[config.mk]
export PLATFORM = asap7
export DESIGN_NAME = serial_tx_controller
export DESIGN_NICKNAME = d
export VERILOG_FILES = /design/src/rtl/serial_tx_pkg.sv /design/src/rtl/serial_tx_bitcnt.sv /design/src/rtl/serial_tx_controller.sv
export SDC_FILE = /design/constraint.sdc
export NUM_CORES = 1
export LEC_CHECK = 0
export ABC_AREA = 1
export BUFFER_PORTS_ARGS = -buffer_cell BUFx2_ASAP7_75t_R
export CORE_MARGIN = 1
export CORE_UTILIZATION = 53
export CORNER = TC
export CTS_BUF_LIST = BUFx2_ASAP7_75t_R
export DETAILED_ROUTE_END_ITERATION = 16
export PLACE_DENSITY = 0.79
export SYNTH_ARGS = -nofsm -noshare
export SYNTH_HDL_FRONTEND = slang
export SYNTH_SLANG_ARGS = --single-unit
export TNS_END_PERCENT = 20
[constraint.sdc]
# times in ps, capacitances in fF
create_clock -name clk -period 225 [get_ports clk]
set_clock_uncertainty 5 [all_clocks]
set_input_delay 67.5 -clock clk [delete_from_list [all_inputs] [get_ports clk]]
set_output_delay 67.5 -clock clk [all_outputs]
set_load 2 [all_outputs]
[src/rtl/serial_tx_pkg.sv]
// Shared types and helpers for the serial transmit controller (SERIAL_TX_PARITY_EN adds PAR state).
// Latency: n/a (types and functions only).
// Backpressure: n/a.
package serial_tx_pkg;

    localparam int PORT_BITS_DEF = 2;
    localparam int CNT_BITS_DEF  = 4;
    localparam int MAX_PORT_BITS = 8;
    localparam int MAX_PORTS     = 1 << MAX_PORT_BITS;

    typedef enum logic [2:0] {
        ST_IDLE = 3'd0,
        ST_PORT = 3'd1,
        ST_CNT  = 3'd2,
        ST_XMIT = 3'd3,
`ifdef SERIAL_TX_PARITY_EN
        ST_PAR  = 3'd4,
`endif
        ST_DONE = 3'd5
    } tx_state_t;

    function automatic logic [MAX_PORTS-1:0] onehot_port(input logic [MAX_PORT_BITS-1:0] port);
        return {{(MAX_PORTS-1){1'b0}}, 1'b1} << port;
    endfunction

endpackage

[src/rtl/serial_tx_bitcnt.sv]
// Loadable down-counter with zero flag, shared by the header and payload phases.
// Latency: load/decrement visible one edge later; zero flag is combinational on the count.
// Backpressure: none; load has priority over decrement.
module serial_tx_bitcnt #(
    parameter int W = 4
) (
    input  logic         clk,
    input  logic         rst,
    input  logic         load,
    input  logic [W-1:0] load_val,
    input  logic         dec,
    output logic         zero
);

    logic [W-1:0] count_q;

    always_ff @(posedge clk or negedge rst) begin
        if (!rst) begin
            count_q <= '0;
        end else if (load) begin
            count_q <= load_val;
        end else if (dec) begin
            count_q <= count_q - W'(1);
        end
    end

    assign zero = (count_q == '0);

endmodule

[src/rtl/serial_tx_controller.sv]
// Captures port/count headers after a detect and routes that many SIn bits to one port (SERIAL_TX_PARITY_EN adds even-parity check).
// Latency: payload routed combinationally; first payload bit PORT_BITS+CNT_BITS+1 cycles after detect.
// Backpressure: none; detect is ignored while a frame is in flight.
module serial_tx_controller
    import serial_tx_pkg::*;
#(
    parameter int PORT_BITS = PORT_BITS_DEF,
    parameter int CNT_BITS  = CNT_BITS_DEF
) (
    input  logic                      clk,
    input  logic                      rst,
    input  logic                      SIn,
    input  logic                      detected,
    output logic [(2**PORT_BITS)-1:0] dout,
    output logic [(2**PORT_BITS)-1:0] dout_valid,
    output logic                      busy,
    output logic                      done,
    output logic                      err
);

    localparam int NUM_PORTS = 2**PORT_BITS;
    localparam int CW        = (PORT_BITS > CNT_BITS) ? PORT_BITS : CNT_BITS;

`ifdef SERIAL_TX_PARITY_EN
    localparam tx_state_t ST_AFTER_PAYLOAD = ST_PAR;
`else
    localparam tx_state_t ST_AFTER_PAYLOAD = ST_DONE;
`endif

    tx_state_t              state_q, state_d;
    logic [PORT_BITS-1:0]   port_q;
    logic [CNT_BITS-1:0]    cnt_q;
    logic [CNT_BITS-1:0]    cnt_full;
    logic                   cnt_load, cnt_dec, cnt_zero;
    logic [CW-1:0]          cnt_load_val;
    logic [NUM_PORTS-1:0]   port_oh;
    logic                   xmit;

    // Count field including the bit being sampled this cycle.
    assign cnt_full = CNT_BITS'({cnt_q, SIn});

    serial_tx_bitcnt #(.W(CW)) u_bitcnt (
        .clk      (clk),
        .rst      (rst),
        .load     (cnt_load),
        .load_val (cnt_load_val),
        .dec      (cnt_dec),
        .zero     (cnt_zero)
    );

    always_ff @(posedge clk or negedge rst) begin
        if (!rst) begin
            state_q <= ST_IDLE;
        end else begin
            state_q <= state_d;
        end
    end

    always_comb begin
        state_d      = state_q;
        cnt_load     = 1'b0;
        cnt_dec      = 1'b0;
        cnt_load_val = '0;
        case (state_q)
            ST_IDLE: begin
                if (detected) begin
                    state_d      = ST_PORT;
                    cnt_load     = 1'b1;
                    cnt_load_val = CW'(PORT_BITS - 1);
                end
            end
            ST_PORT: begin
                if (cnt_zero) begin
                    state_d      = ST_CNT;
                    cnt_load     = 1'b1;
                    cnt_load_val = CW'(CNT_BITS - 1);
                end else begin
                    cnt_dec = 1'b1;
                end
            end
            ST_CNT: begin
                if (cnt_zero) begin
                    if (cnt_full == '0) begin
                        state_d = ST_AFTER_PAYLOAD;
                    end else begin
                        state_d      = ST_XMIT;
                        cnt_load     = 1'b1;
                        cnt_load_val = CW'(cnt_full) - CW'(1);
                    end
                end else begin
                    cnt_dec = 1'b1;
                end
            end
            ST_XMIT: begin
                if (cnt_zero) begin
                    state_d = ST_AFTER_PAYLOAD;
                end else begin
                    cnt_dec = 1'b1;
                end
            end
`ifdef SERIAL_TX_PARITY_EN
            ST_PAR:  state_d = ST_DONE;
`endif
            ST_DONE: state_d = ST_IDLE;
            default: state_d = ST_IDLE;
        endcase
    end

    always_ff @(posedge clk or negedge rst) begin
        if (!rst) begin
            port_q <= '0;
            cnt_q  <= '0;
        end else begin
            if (state_q == ST_PORT) begin
                port_q <= PORT_BITS'({port_q, SIn});
            end
            if (state_q == ST_CNT) begin
                cnt_q <= cnt_full;
            end
        end
    end

`ifdef SERIAL_TX_PARITY_EN
    logic par_acc, err_q;

    // Accumulator is cleared when leaving CNT so zero-length frames check the parity bit alone.
    always_ff @(posedge clk or negedge rst) begin
        if (!rst) begin
            par_acc <= 1'b0;
            err_q   <= 1'b0;
        end else begin
            if (state_q == ST_CNT && cnt_zero) begin
                par_acc <= 1'b0;
            end else if (state_q == ST_XMIT) begin
                par_acc <= par_acc ^ SIn;
            end
            if (state_q == ST_PAR) begin
                err_q <= par_acc ^ SIn;
            end
        end
    end

    assign err = (state_q == ST_DONE) && err_q;
`else
    assign err = 1'b0;
`endif

    assign port_oh    = NUM_PORTS'(onehot_port(MAX_PORT_BITS'(port_q)));
    assign xmit       = (state_q == ST_XMIT);
    assign dout_valid = xmit ? port_oh : '0;
    assign dout       = xmit ? (port_oh & {NUM_PORTS{SIn}}) : '0;
    assign busy       = (state_q != ST_IDLE);
    assign done       = (state_q == ST_DONE);

endmodule

# Word level (Yosys, flattened, before mapping)
# Cells that the tools add are included.
[word_totals]
reg_bits = 12
output_inout_bits = 11
inputBits = 4
elab_cells = 45
[op_classes]
n_addsub = 2
bitwise_logic = 1
shifts = 1
eq_ne = 8
muxes = 22
reduce_logical = 7
[op_table]
columns = ["cell", "n"]
rows = [
  ["2-to-1 mux 4 bit", 6],
  ["2-to-1 mux 3 bit", 5],
  ["one-hot mux 3 bit (4 select lines)", 1],
  ["one-hot mux 4 bit (3 select lines)", 1],
  ["logical NOT 4 bit", 2],
  ["inequality test 2 bit, second input constant", 4],
  ["subtractor 4 x 1 -> 4 bit, second input constant", 2],
  ["2-to-1 mux 1 bit", 7],
  ["== test 3 x 2 -> 1 bit, second input constant", 2],
  ["bitwise AND 4 bit", 1],
  ["AND reduction 4 bit", 1],
  ["left shift 1 x 2 -> 4 bit, first input constant", 1],
  ["== test 3 x 1 -> 1 bit, second input constant", 1],
  ["== test 3 bit, second input constant", 1],
  ["logical NOT 3 bit", 1],
  ["one-hot mux 1 bit (3 select lines)", 1],
  ["nonzero test 3 bit", 1],
  ["OR reduction 3 bit", 1],
  ["2-to-1 mux 2 bit", 1],
  ["nonzero test 2 bit", 1],
]

# Depth between registers and ports, before layout
# Gate-level depths: netlist of the first run.
[logic_depth]
word_depth = 5
mapped_depth = 8

# By module
# A second synthesis of the first run with hierarchy kept.
[unflattened]
cells_unflattened = 109
area_unflattened_um2 = 14.930
[modules_own_cells]
columns = ["module", "seq_area_each_um2", "n_inst", "cells_each", "area_each_um2"]
rows = [
  ["serial_tx_controller", 3.033, 1, 81, 10.541],
  ["serial_tx_bitcnt", 1.516, 1, 28, 4.389],
]

# Worst setup path before layout of the first run
# OpenSTA, ideal clock, no wires.
[synth_path]
path_kind = "register to output"
from = "register state_q[1]"
to = "output dout[0]"
t_arrival_ps = 195.9
n_path_buf = 1
path_stages_with_launch = 7
t_required_ps = 152.5
path_slack_ps = -43.4
path_cell_list = "DFFASRHQNx1 BUFx6f INVx2 NAND2x1 NOR2x1 AND3x1 AND2x2"
[synth_via]
elab_chain_len = 2
[synth_rtl]
columns = ["element", "line", "source"]
rows = [
  ["start: declaration", "serial_tx_controller.sv:30", "tx_state_t state_q, state_d;"],
  ["start signal: assignment", "serial_tx_controller.sv:55", "state_q <= state_d;"],
  ["== test 3 x 2 -> 1 bit", "serial_tx_controller.sv:149", "assign xmit = (state_q == ST_XMIT);"],
  ["2-to-1 mux 4 bit", "serial_tx_controller.sv:151", "assign dout = xmit ? (port_oh & {NUM_PORTS{SIn}}) : '0;"],
  ["end: declaration", "serial_tx_controller.sv:14", "output logic [(2**PORT_BITS)-1:0] dout,"],
]
# Every way passes these cells.

# Final worst setup path of the first run
[layout_path]
from = "register state_q[1]"
to = "output dout[2]"
# The elaborated chain is that of the path after synthesis.

==> results of run 1 <==
==> cells in the mapped netlist, types with 2 or more instances <==
| cell type | instances |
|---|---|
| NAND3x1 | 2 |
| NAND2x1 | 11 |
| OAI21x1 | 6 |
| NAND2x2 | 2 |
| INVx1 | 11 |
| AO21x1 | 7 |
| INVx2 | 4 |
| AND3x1 | 8 |
| NOR2x1 | 20 |
| AND2x2 | 8 |
| OR3x1 | 2 |
| NAND3x2 | 2 |
| BUFx6f | 2 |
| DFFASRHQNx1 | 12 |
| AOI21x1 | 7 |
==> cell type report <==
type	count	area share
tie	13	0.0278
tap	36	0.0512
inverter	16	0.0448
timing repair buffer	44	0.204
clock buffer	3	0.0107
sequential	12	0.222
multi-input combinational	79	0.439
==> layout by cell type, fill, tap and decap left out, types with 3 or more instances in the layout <==
cell,count
AND2x2,4
AND2x4,4
AND3x1,4
AND3x4,4
AO21x1,7
AOI21x1,7
BUFx2,8
BUFx3,32
BUFx6f,7
DFFASRHQNx1,12
INVx1,10
INVx2,4
NAND2x1,10
NAND2x2,3
NOR2x1,18
OAI21x1,6
TIEHIx1,12
==> state kept, by name, summed over array words and instances (netlist names) <==
signal            cells
cnt_q                 3
port_q                2
state_q               3
u_bitcnt.count_q      4
==> routing by layer <==
layer | track usage | vias to the layer above | part of all wire | routed length (um)
M1 | - | 448 | - | -
M2 | 0.147 | 624 | 0.35 | 104
M3 | 0.174 | 63 | 0.54 | 161
M4 | 0.0197 | 11 | 0.081 | 24
M5 | 0.0218 | 0 | 0.020 | 6
M6 | 0 | 0 | 0 | 0
M7 | 0 | - | 0 | 0
==> cells by family (layout without fill, tap and decap cells) <==
group | count (synthesis) | count (layout) | share of synthesized area
simple gates | 56 | 56 | 0.390
compound gates | 22 | 22 | 0.166
buf+inv | 21 | 63 | 0.110
flops | 12 | 12 | 0.317
other cells | 2 | 13 | 0.00610
xor+xnor | 1 | 1 | 0.0112
==> per-stage QoR <==
| stage | hold slack, ps | setup WS, ps |
|---|---|---|
| finish | 20.5 | -83.0 |
| global route | 18.9 | -90.3 |
| CTS | 20.6 | -82.2 |
| detailed placement | 68.9 | -41.7 |
| global placement | 68.5 | -32.7 |
| floorplan | 41.3 | -23.2 |
==> critical path, cell delays in order (launching register included) <==
cell and delay [ps]:
DFFASRHQNx1 79, INVx5 13, NAND2x2 15, NOR2x2 20
AND3x4 32, AND2x4 18, BUFx6f 16
==> power groups by stage <==
stage | clock, mW | sequential [mW] | combinational [mW]
after detailed placement | 0 | 0.125 | 0.470
after global routing | 0.0360 | 0.126 | 0.501
after floorplan | 0 | 0.132 | 0.344
after CTS | 0.0338 | 0.124 | 0.478
after global placement | 0 | 0.124 | 0.465
final | 0.0333 | 0.124 | 0.483
==> worst max path at each step <==
| stage | from | end |
|---|---|---|
| after detailed placement | state_q[1] | u_bitcnt.count_q[0] |
| after global routing | state_q[1] | dout[0] |
| final | state_q[1] | dout[2] |
| after floorplan | state_q[1] | dout[0] |
| after CTS | state_q[1] | dout[2] |
| after global placement | state_q[1] | dout[3] |
==> repair_timing <==
| item | in CTS | in global routing |
|---|---|---|
| setup endpoints to repair | 17 | 18 |
| pin swaps | 9 | 0 |
| resized for setup | 17 | 2 |
==> results by group, run 1 <==
Status
  • Outcome: finished with violations
  • Failing checks: negative setup slack

Synthesis
  • Netlist cell types: 25
  • Mapped Area: roughly 14 sq um
  • Synth top area share: 0.317
  • Register area share after synthesis: 0.317
  • Area contributors post-synth: DFFASRHQNx1 (32%), NOR2x1 (12%), NAND2x1 (6.7%)
  • Post-Synthesis Cells: 114
  • Ys Warns: 1
  • Seq cells post-synth: 12
  • Cell taking the most area after synthesis: DFFASRHQNx1
  • Mean Syn Cell Area: around 0.13 sq um
  • Asr flop ratio synth: 1.00
  • Ys flop type: DFFASRHQNx1

Global route
  • Number of global-route vias before repair: 1064
  • Total grt overflow: 0
  • Gr usage total: 0.0752
  • Global-route wire length before repair: 480 um
  • Largest net degree at the start of global routing: 13

STA
  • Rel. slew slack: 0.777
  • Fin crit share: 1.37
  • Least-Margin Pin Slew: 71.5 ps
  • Max Slew Vio Count: 0
  • Endpoints failing hold: 0
  • Minimum clock period: 308 ps
  • Final setup fails: 17
  • RSZ-0062 raised after global routing: yes
  • Final setup margin: -83.0 ps
  • Fin Setup TNS: -919 ps
  • Achievable Freq: 3250 MHz

Worst setup path
  • Worst Path Arrival: about 240 ps
  • Worst r2r src: state_q[1]
  • Crit path launch type: flip-flop
  • Kind of critical path: flip-flop to output port
  • R2r endpoint: u_bitcnt.count_q[3]
  • FF-to-FF setup slack: -40 ps
  • Critical Path End Type: output port
  • Max FO, Critical Path: 5
  • R2R depth: 7
  • CP Data Required Time: between 150 and 200 ps

Placement
  • Gpl congestion: 0.541
  • Placed instance area: 19.8 sq um
  • IO buf count: 13
  • Placed insts: 200
  • Dpl hpwl: 229 um

Floorplan
  • Die Y: 7.20 um
  • Core area: about 25 sq um
  • Die ar.: 51.8 sq um
  • # rows: 18
  • Starting Density: 0.575
  • I/O pin total: 15
  • Die Width: 7.20 um

Final layout
  • Register area: 4.55 sq um
  • Non-filler cells, final: 203
  • Area of the multi-input gates: roughly 9.0 sq um
  • Net count, final: 173
  • Final instance area: 20.5 sq um
  • Syn-to-layout area delta: 42.9%
  • Share of layout cells above drive strength 1: 0.449
  • Final core area utilization: 0.822
  • Layout fillers: 118
  • ANT cells: 0

Power and ir drop
  • P_int: 339 uW
  • Switching Share: 0.470
  • P per Cell Area: 31300 mW/mm^2
  • Power share of the clock group: 0.052
  • Sequential Power Share: 0.194
  • Switching power: roughly 300 uW
  • Combinational Power Share: 0.754
  • Max IR drop VDD: 17.9 mV
  • Leakage power: 18.4 nW
  • Total power draw: 640 uW

Drt
  • Post-route DRC: 0
  • Via count: 1146
  • DR WL/cell: 1.46 um
  • Final WL: 297 um
  • 1st-iter DRT viols: 7
  • Via-to-Cell Ratio: 5.65
  • Pre-antenna DRT Iters: 2
  • Post-route ant nets: 0

CTS
  • TritonCTS clock tree: done
  • Setup Buffers After CTS: 0
  • Root Buffer: BUFx2
  • H-tree Lvls: 1
  • Reg clk slew, reported paths: 22 ps
  • Max clock buf depth: 2
  • Cts bufs inserted: 3
  • Clock sinks: 12
  • Worst skew pair latency: 40 ps
  • CTS hold repair buffers: 0

Hold path
  • HP Class: primary input to async pin

Run
  • Max_cap viols: 0
No activity file was read; power rests on OpenSTA's default activity.
==> run 2, diff against run 1 <==
--- a/config.mk
+++ b/config.mk
@@ -7,7 +7,7 @@
 export LEC_CHECK = 0
 export ABC_AREA = 1
 export BUFFER_PORTS_ARGS = -buffer_cell BUFx2_ASAP7_75t_R
-export CORE_MARGIN = 1
+export CORE_MARGIN = 2
 export CORE_UTILIZATION = 53
 export CORNER = TC
 export CTS_BUF_LIST = BUFx2_ASAP7_75t_R
==> run 2 against run 1 <==
- the run still ends with negative setup slack unresolved
- setup slack worse by 3.7 ps
- global-route usage down 2.7 points
- clock power up 19%
- critical path type unchanged
- critical endpoint unchanged
- largest power group unchanged
==> results by group, run 2 (synthesized netlist as in run 1, its figures left out) <==
CTS
  • Root Buffer: BUFx2
  • H-tree Lvls: 1
  • Cts bufs inserted: 3
  • Reg clk slew, reported paths: 27 ps
  • Worst skew pair latency: approximately 43 ps
  • CTS hold repair buffers: 0
  • Clock sinks: 12
  • Max clock buf depth: 2
  • TritonCTS clock tree: done

Final layout
  • Most flops, register: u_bitcnt.count_q
  • Share of layout cells above drive strength 1: 0.472
  • Final core area utilization: 0.851
  • Largest regs: u_bitcnt.count_q: 4 flops, cnt_q: 3 flops, state_q: 3 flops
  • Layout fillers: 99
  • Most common library cell in the layout ignoring fill and taps: BUFx3
  • Max reg flops: 4
  • Commonest non-fill, non-tap cells in the layout: BUFx3 (40), NOR2x1 (18), DFFASRHQNx1 (12), TIEHIx1 (12), INVx1 (11)
  • Syn-to-layout area delta: 48.1%
  • Net count, final: ~180
  • ANT cells: 0
  • Final instance area: 21.2 sq um

Floorplan
  • Die Y: 9.20 um
  • Core area: 24.9 sq um
  • # rows: 18
  • Starting Density: 0.575
  • Die ar.: 84.6 sq um
  • I/O pin total: 15
  • Die Width: between 9 and 10 um

Worst setup path
  • Worst r2r src: state_q[1]
  • Crit-path cells: INVx5 > NAND2x2 > NOR2x2 > AND3x4 > AND2x4 > BUFx6f
  • Worst Path Arrival: 239 ps
  • Slowest CP cell: DFFASRHQNx1
  • Crit-path leading delay family: simple AND/OR/NAND/NOR gates
  • Biggest cell delay along the critical path: 77 ps
  • Crit path launch type: flip-flop
  • Max FO, Critical Path: 5
  • R2R depth: 8
  • Kind of critical path: flip-flop to output port
  • Critical Path End Type: output port
  • FF-to-FF setup slack: -38 ps
  • CP bufs+invs: 2
  • R2r endpoint: u_bitcnt.count_q[2]
  • CP Data Required Time: 153 ps

Global route
  • Gr usage total: 0.0479
  • Number of global-route vias before repair: 1177
  • Total grt overflow: 0
  • Largest net degree at the start of global routing: 13
  • Global-route wire length before repair: between 500 and 600 um

Placement
  • Placed instance area: 20.1 sq um
  • IO buf count: 13
  • Dpl ws: -35.7 ps
  • Dpl hpwl: approximately 260 um
  • Gpl congestion: 0.536

STA
  • Least-Margin Pin Slew: 54.9 ps
  • RSZ-0062 raised after global routing: yes
  • Minimum clock period: ~310 ps
  • Rel. slew slack: 0.828
  • Achievable Freq: 3210 MHz
  • Final setup fails: 18
  • Endpoints failing hold: 0
  • Max Slew Vio Count: 0
  • Hold slack final: 16.1 ps
  • Final setup margin: -86.7 ps
  • Fin crit share: 1.39

Hold path
  • HP Class: primary input to async pin

Run
  • Max_cap viols: 0

Drt
  • M4 wire len: 35 um
  • Pre-antenna DRT Iters: 2
  • Post-route DRC: 0
  • DR WL/cell: 1.56 um
  • 1st-iter DRT viols: 25
  • M3 Wirelength: around 180 um
  • M2 WL: 109 um
  • Via count: 1158
  • Final WL: about 330 um
  • Post-route ant nets: 0
  • Via-to-Cell Ratio: 5.46

Status
  • Outcome: finished with violations
  • Failing checks: negative setup slack

Power and ir drop
  • Leakage power: 19.8 nW
  • Total power draw: 662 uW
  • P per Cell Area: approximately 31000 mW/mm^2
  • Max IR drop VDD: between 15 and 20 mV
[run 2: cell count changes in the layout (fill, tap and decap cells not counted)]
cell   before  now
BUFx3      32   40
INVx1      10   11
[run 2: metrics by stage]
| stage | instances | TNS (ps) |
|---|---|---|
| finish | 212 | -933 |
| global route | 212 | -1026 |
| CTS | 210 | -882 |
| detailed placement | 204 | -418 |
| global placement | 204 | -352 |
| floorplan | 125 | -188 |
[run 2: final cells by class]
class                   instances  area (sq um)  share of cell area
multi-input cells              79          9.00               0.424
repair buffers                 52          4.88               0.230
flip-flops and latches         12          4.55               0.214
well taps                      36          1.05              0.0495
inverters                      16         0.904              0.0426
tie cells                      13         0.569              0.0268
clock buffers                   3         0.219              0.0103
clock inverters                 1        0.0583             0.00275
[run 2: report_power, final]
| part | internal, mW | total [mW] | switching (mW) |
|---|---|---|---|
| registers | 0.103 | 0.126 | 0.0237 |
| logic | 0.235 | 0.496 | 0.262 |
| clock network | 0.0149 | 0.0395 | 0.0246 |
| total | 0.352 | 0.662 | 0.310 |
[run 2: timing repair]
action / in CTS / in global routing
hold endpoints to repair: 0 / 0
endpoints found under the setup margin: 17 / 18
resized for setup: 15 / 3
pin swaps: 5 / 3
gates cloned: 0 / 0
setup buffers: 2 / 2
[run 2: worst max-delay path by stage]
stage	cells after the start	end	startpoint	slack, ps
after floorplan	6	dout[0]	state_q[1]	-23
after global placement	6	dout[0]	state_q[1]	-32
after detailed placement	6	dout[3]	state_q[1]	-36
after CTS	6	dout[1]	state_q[1]	-80
after global routing	6	dout[2]	state_q[1]	-92
final	6	dout[2]	state_q[1]	-87
[run 2: layer usage]
| metal | part of all wire | up-vias | global-route usage |
|---|---|---|---|
| M1 | - | 465 | - |
| M2 | 0.33 | 630 | 0.0819 |
| M3 | 0.54 | 56 | 0.111 |
| M4 | 0.11 | 7 | 0.0258 |
| M5 | 0.018 | 0 | 0.0114 |
| M6 | 0 | 0 | 0 |
| M7 | 0 | - | 0 |
==> run 3, diff against run 2 <==
--- a/config.mk
+++ b/config.mk
@@ -6,6 +6,7 @@
 export NUM_CORES = 1
 export LEC_CHECK = 0
 export ABC_AREA = 1
+export ABC_CLOCK_PERIOD_IN_PS = 225
 export BUFFER_PORTS_ARGS = -buffer_cell BUFx2_ASAP7_75t_R
 export CORE_MARGIN = 2
 export CORE_UTILIZATION = 53
==> constraint.sdc (replaced) <==
# times in ps, capacitances in fF
create_clock -name clk -period 225 [get_ports clk]
set_clock_uncertainty 5 [all_clocks]
set_input_delay 45 -clock clk [delete_from_list [all_inputs] [get_ports clk]]
set_output_delay 45 -clock clk [all_outputs]
set_load 2 [all_outputs]
==> run 3 against run 2 <==
- the run still ends with negative setup slack unresolved
- flip-flop and latch count unchanged
- die area unchanged
- setup slack better by 32 ps
- sequential power is essentially flat
- register-to-register slack improved by 7 ps
- non-clock buffer count shrank 8
- fmax is 11% higher
- count of clock-buffer cells in the layout unchanged
- critical path depth did not move
- routed wire length down 11%
- highest routed layer unchanged
==> results by group, run 3 (synthesized netlist as in run 1, its figures left out) <==
Status
  • Outcome: finished with violations
  • Failing checks: negative setup slack

STA
  • Final setup fails: 16
  • Least-Margin Pin Slew: 67.7 ps
  • RSZ-0062 raised after global routing: yes
  • Fin Setup TNS: -571 ps
  • Fin crit share: 1.24
  • Minimum clock period: around 280 ps
  • Rel. slew slack: 0.788
  • Max Slew Vio Count: 0
  • Achievable Freq: 3570 MHz
  • Final setup margin: -55.1 ps
  • Hold slack final: about 13 ps
  • Endpoints failing hold: 0

Global route
  • Global-route wire length before repair: 502 um
  • Gr usage total: 0.0449
  • Number of global-route vias before repair: 1111
  • Largest net degree at the start of global routing: 13
  • Total grt overflow: 0

Final layout
  • Most flops, register: u_bitcnt.count_q
  • Final core area utilization: 0.813
  • Most common library cell in the layout ignoring fill and taps: BUFx3
  • Syn-to-layout area delta: 41.4%
  • Layout fillers: 131
  • Final instance area: 20.3 sq um
  • Commonest non-fill, non-tap cells in the layout: BUFx3 (33), NOR2x1 (18), DFFASRHQNx1 (12), TIEHIx1 (12), INVx1 (11)
  • Max reg flops: 4
  • Share of layout cells above drive strength 1: 0.449
  • Non-filler cells, final: 203
  • Largest regs: u_bitcnt.count_q: 4 flops, cnt_q: 3 flops, state_q: 3 flops
  • Net count, final: 173
  • ANT cells: 0

Placement
  • IO buf count: 13
  • Placed instance area: 19.0 sq um
  • Dpl hpwl: 231 um
  • Gpl congestion: 0.532
  • Placed insts: roughly 200
  • Dpl ws: -26.7 ps

Worst setup path
  • Crit-path leading delay family: simple AND/OR/NAND/NOR gates
  • Worst Path Arrival: 230 ps
  • CP Depth: 6
  • Kind of critical path: flip-flop to output port
  • R2R depth: 7
  • CP bufs+invs: 2
  • Critical Path End Type: output port
  • Biggest cell delay along the critical path: 70 ps
  • Crit path from: state_q[1]
  • Max FO, Critical Path: 5
  • CP Data Required Time: 175 ps
  • Crit path launch type: flip-flop
  • Slowest CP cell: DFFASRHQNx1
  • Worst r2r src: state_q[1]
  • Crit-path cells: INVx3 > NAND2x2 > NOR2x2 > AND3x2 > AND2x4 > BUFx6f

Power and ir drop
  • P per Cell Area: 30900 mW/mm^2
  • Switching power: 295 uW
  • P_int: 332 uW
  • Leakage power: approximately 18 nW
  • Power share of the clock group: 0.053
  • Switching Share: 0.471
  • Total power draw: 627 uW
  • Max IR drop VDD: 19.4 mV
  • Sequential Power Share: 0.203
  • Combinational Power Share: 0.743

Drt
  • Final WL: 296 um
  • Post-route ant nets: 0
  • Post-route DRC: 0
  • Pre-antenna DRT Iters: 2
  • 1st-iter DRT viols: 15
  • Via-to-Cell Ratio: ~5.5
  • Via count: roughly 1100
  • DR WL/cell: about 1.5 um

Floorplan
  • Die Y: 9.20 um
  • Core area: 24.9 sq um
  • Die Width: 9.20 um
  • # rows: 18
  • Starting Density: 0.575
  • Die ar.: between 80 and 90 sq um
  • I/O pin total: 15

CTS
  • TritonCTS clock tree: done
  • Max clock buf depth: 2
  • Reg clk slew, reported paths: ~22 ps
  • Worst skew pair latency: 41 ps
  • Cts bufs inserted: 3
  • Clock sinks: 12
  • Root Buffer: BUFx2
  • H-tree Lvls: 1

Run
  • Max_cap viols: 0

Hold path
  • HP Class: primary input to async pin
-- run 3: changes by cell type in the layout (fill, tap and decap cells not counted) --
cell	delta
INVx2	-1
INVx5	-1
AND3x4	-1
NAND2x2	+1
AND3x2	+1
BUFx3	-7
INVx3	+1
BUFx2	+1
BUFx6f	-2
NAND2x1	-1
-- run 3: final cells by class --
| type | count | area [sq um] | area share |
|---|---|---|---|
| clock buffer | 3 | 0.219 | 0.0108 |
| multi-input combinational | 79 | 8.95 | 0.442 |
| tap | 36 | 1.05 | 0.0518 |
| tie | 13 | 0.569 | 0.0281 |
| timing repair buffer | 44 | 4.05 | 0.200 |
| sequential | 12 | 4.55 | 0.224 |
| inverter | 16 | 0.875 | 0.0432 |
-- run 3: power by group through the flow --
stage | logic (mW) | registers, mW | clock network, mW
2_1_floorplan | 0.335 | 0.130 | 0
3_3_place_gp | 0.438 | 0.127 | 0
3_5_place_dp | 0.443 | 0.128 | 0
4_1_cts | 0.459 | 0.128 | 0.0340
5_1_grt | 0.486 | 0.130 | 0.0362
6_report | 0.466 | 0.127 | 0.0334
-- run 3: layer usage --
layer	vias up	routed length (um)	GRT usage
M1	448	-	-
M2	601	97	0.0820
M3	49	159	0.0951
M4	11	34	0.0295
M5	0	4	0.0114
M6	0	0	0
M7	-	0	0
-- run 3: repair_timing --
item | CTS | global route
endpoints found under the setup margin | 16 | 18
gates resized for setup | 20 | 2
hold endpoints to repair | 12 | 0
pin swaps | 5 | 4
hold buffers | 1 | 0
setup buffers | 2 | 0
-- run 3: path summary, 6_finish.rpt --
| path | end | slack, ps |
|---|---|---|
| worst max-delay path | dout[3] | -55 |
| min in group clk | state_q[0] | 33 |
| worst min register to register | state_q[0] | 72 |
| worst min-delay path | u_bitcnt.count_q[2] | 13 |
| max in group asynchronous | port_q[1] | 184 |
| worst max register to register | u_bitcnt.count_q[1] | -31 |
-- run 3: worst reg2reg max path, stage by stage, from the launching register on --
cell	delay (ps)
DFFASRHQNx1	70
BUFx3	34
NAND2x2	15
NOR2x1	15
AND2x2	24
AOI21x1	36
AND3x1	38
NOR2x1	13
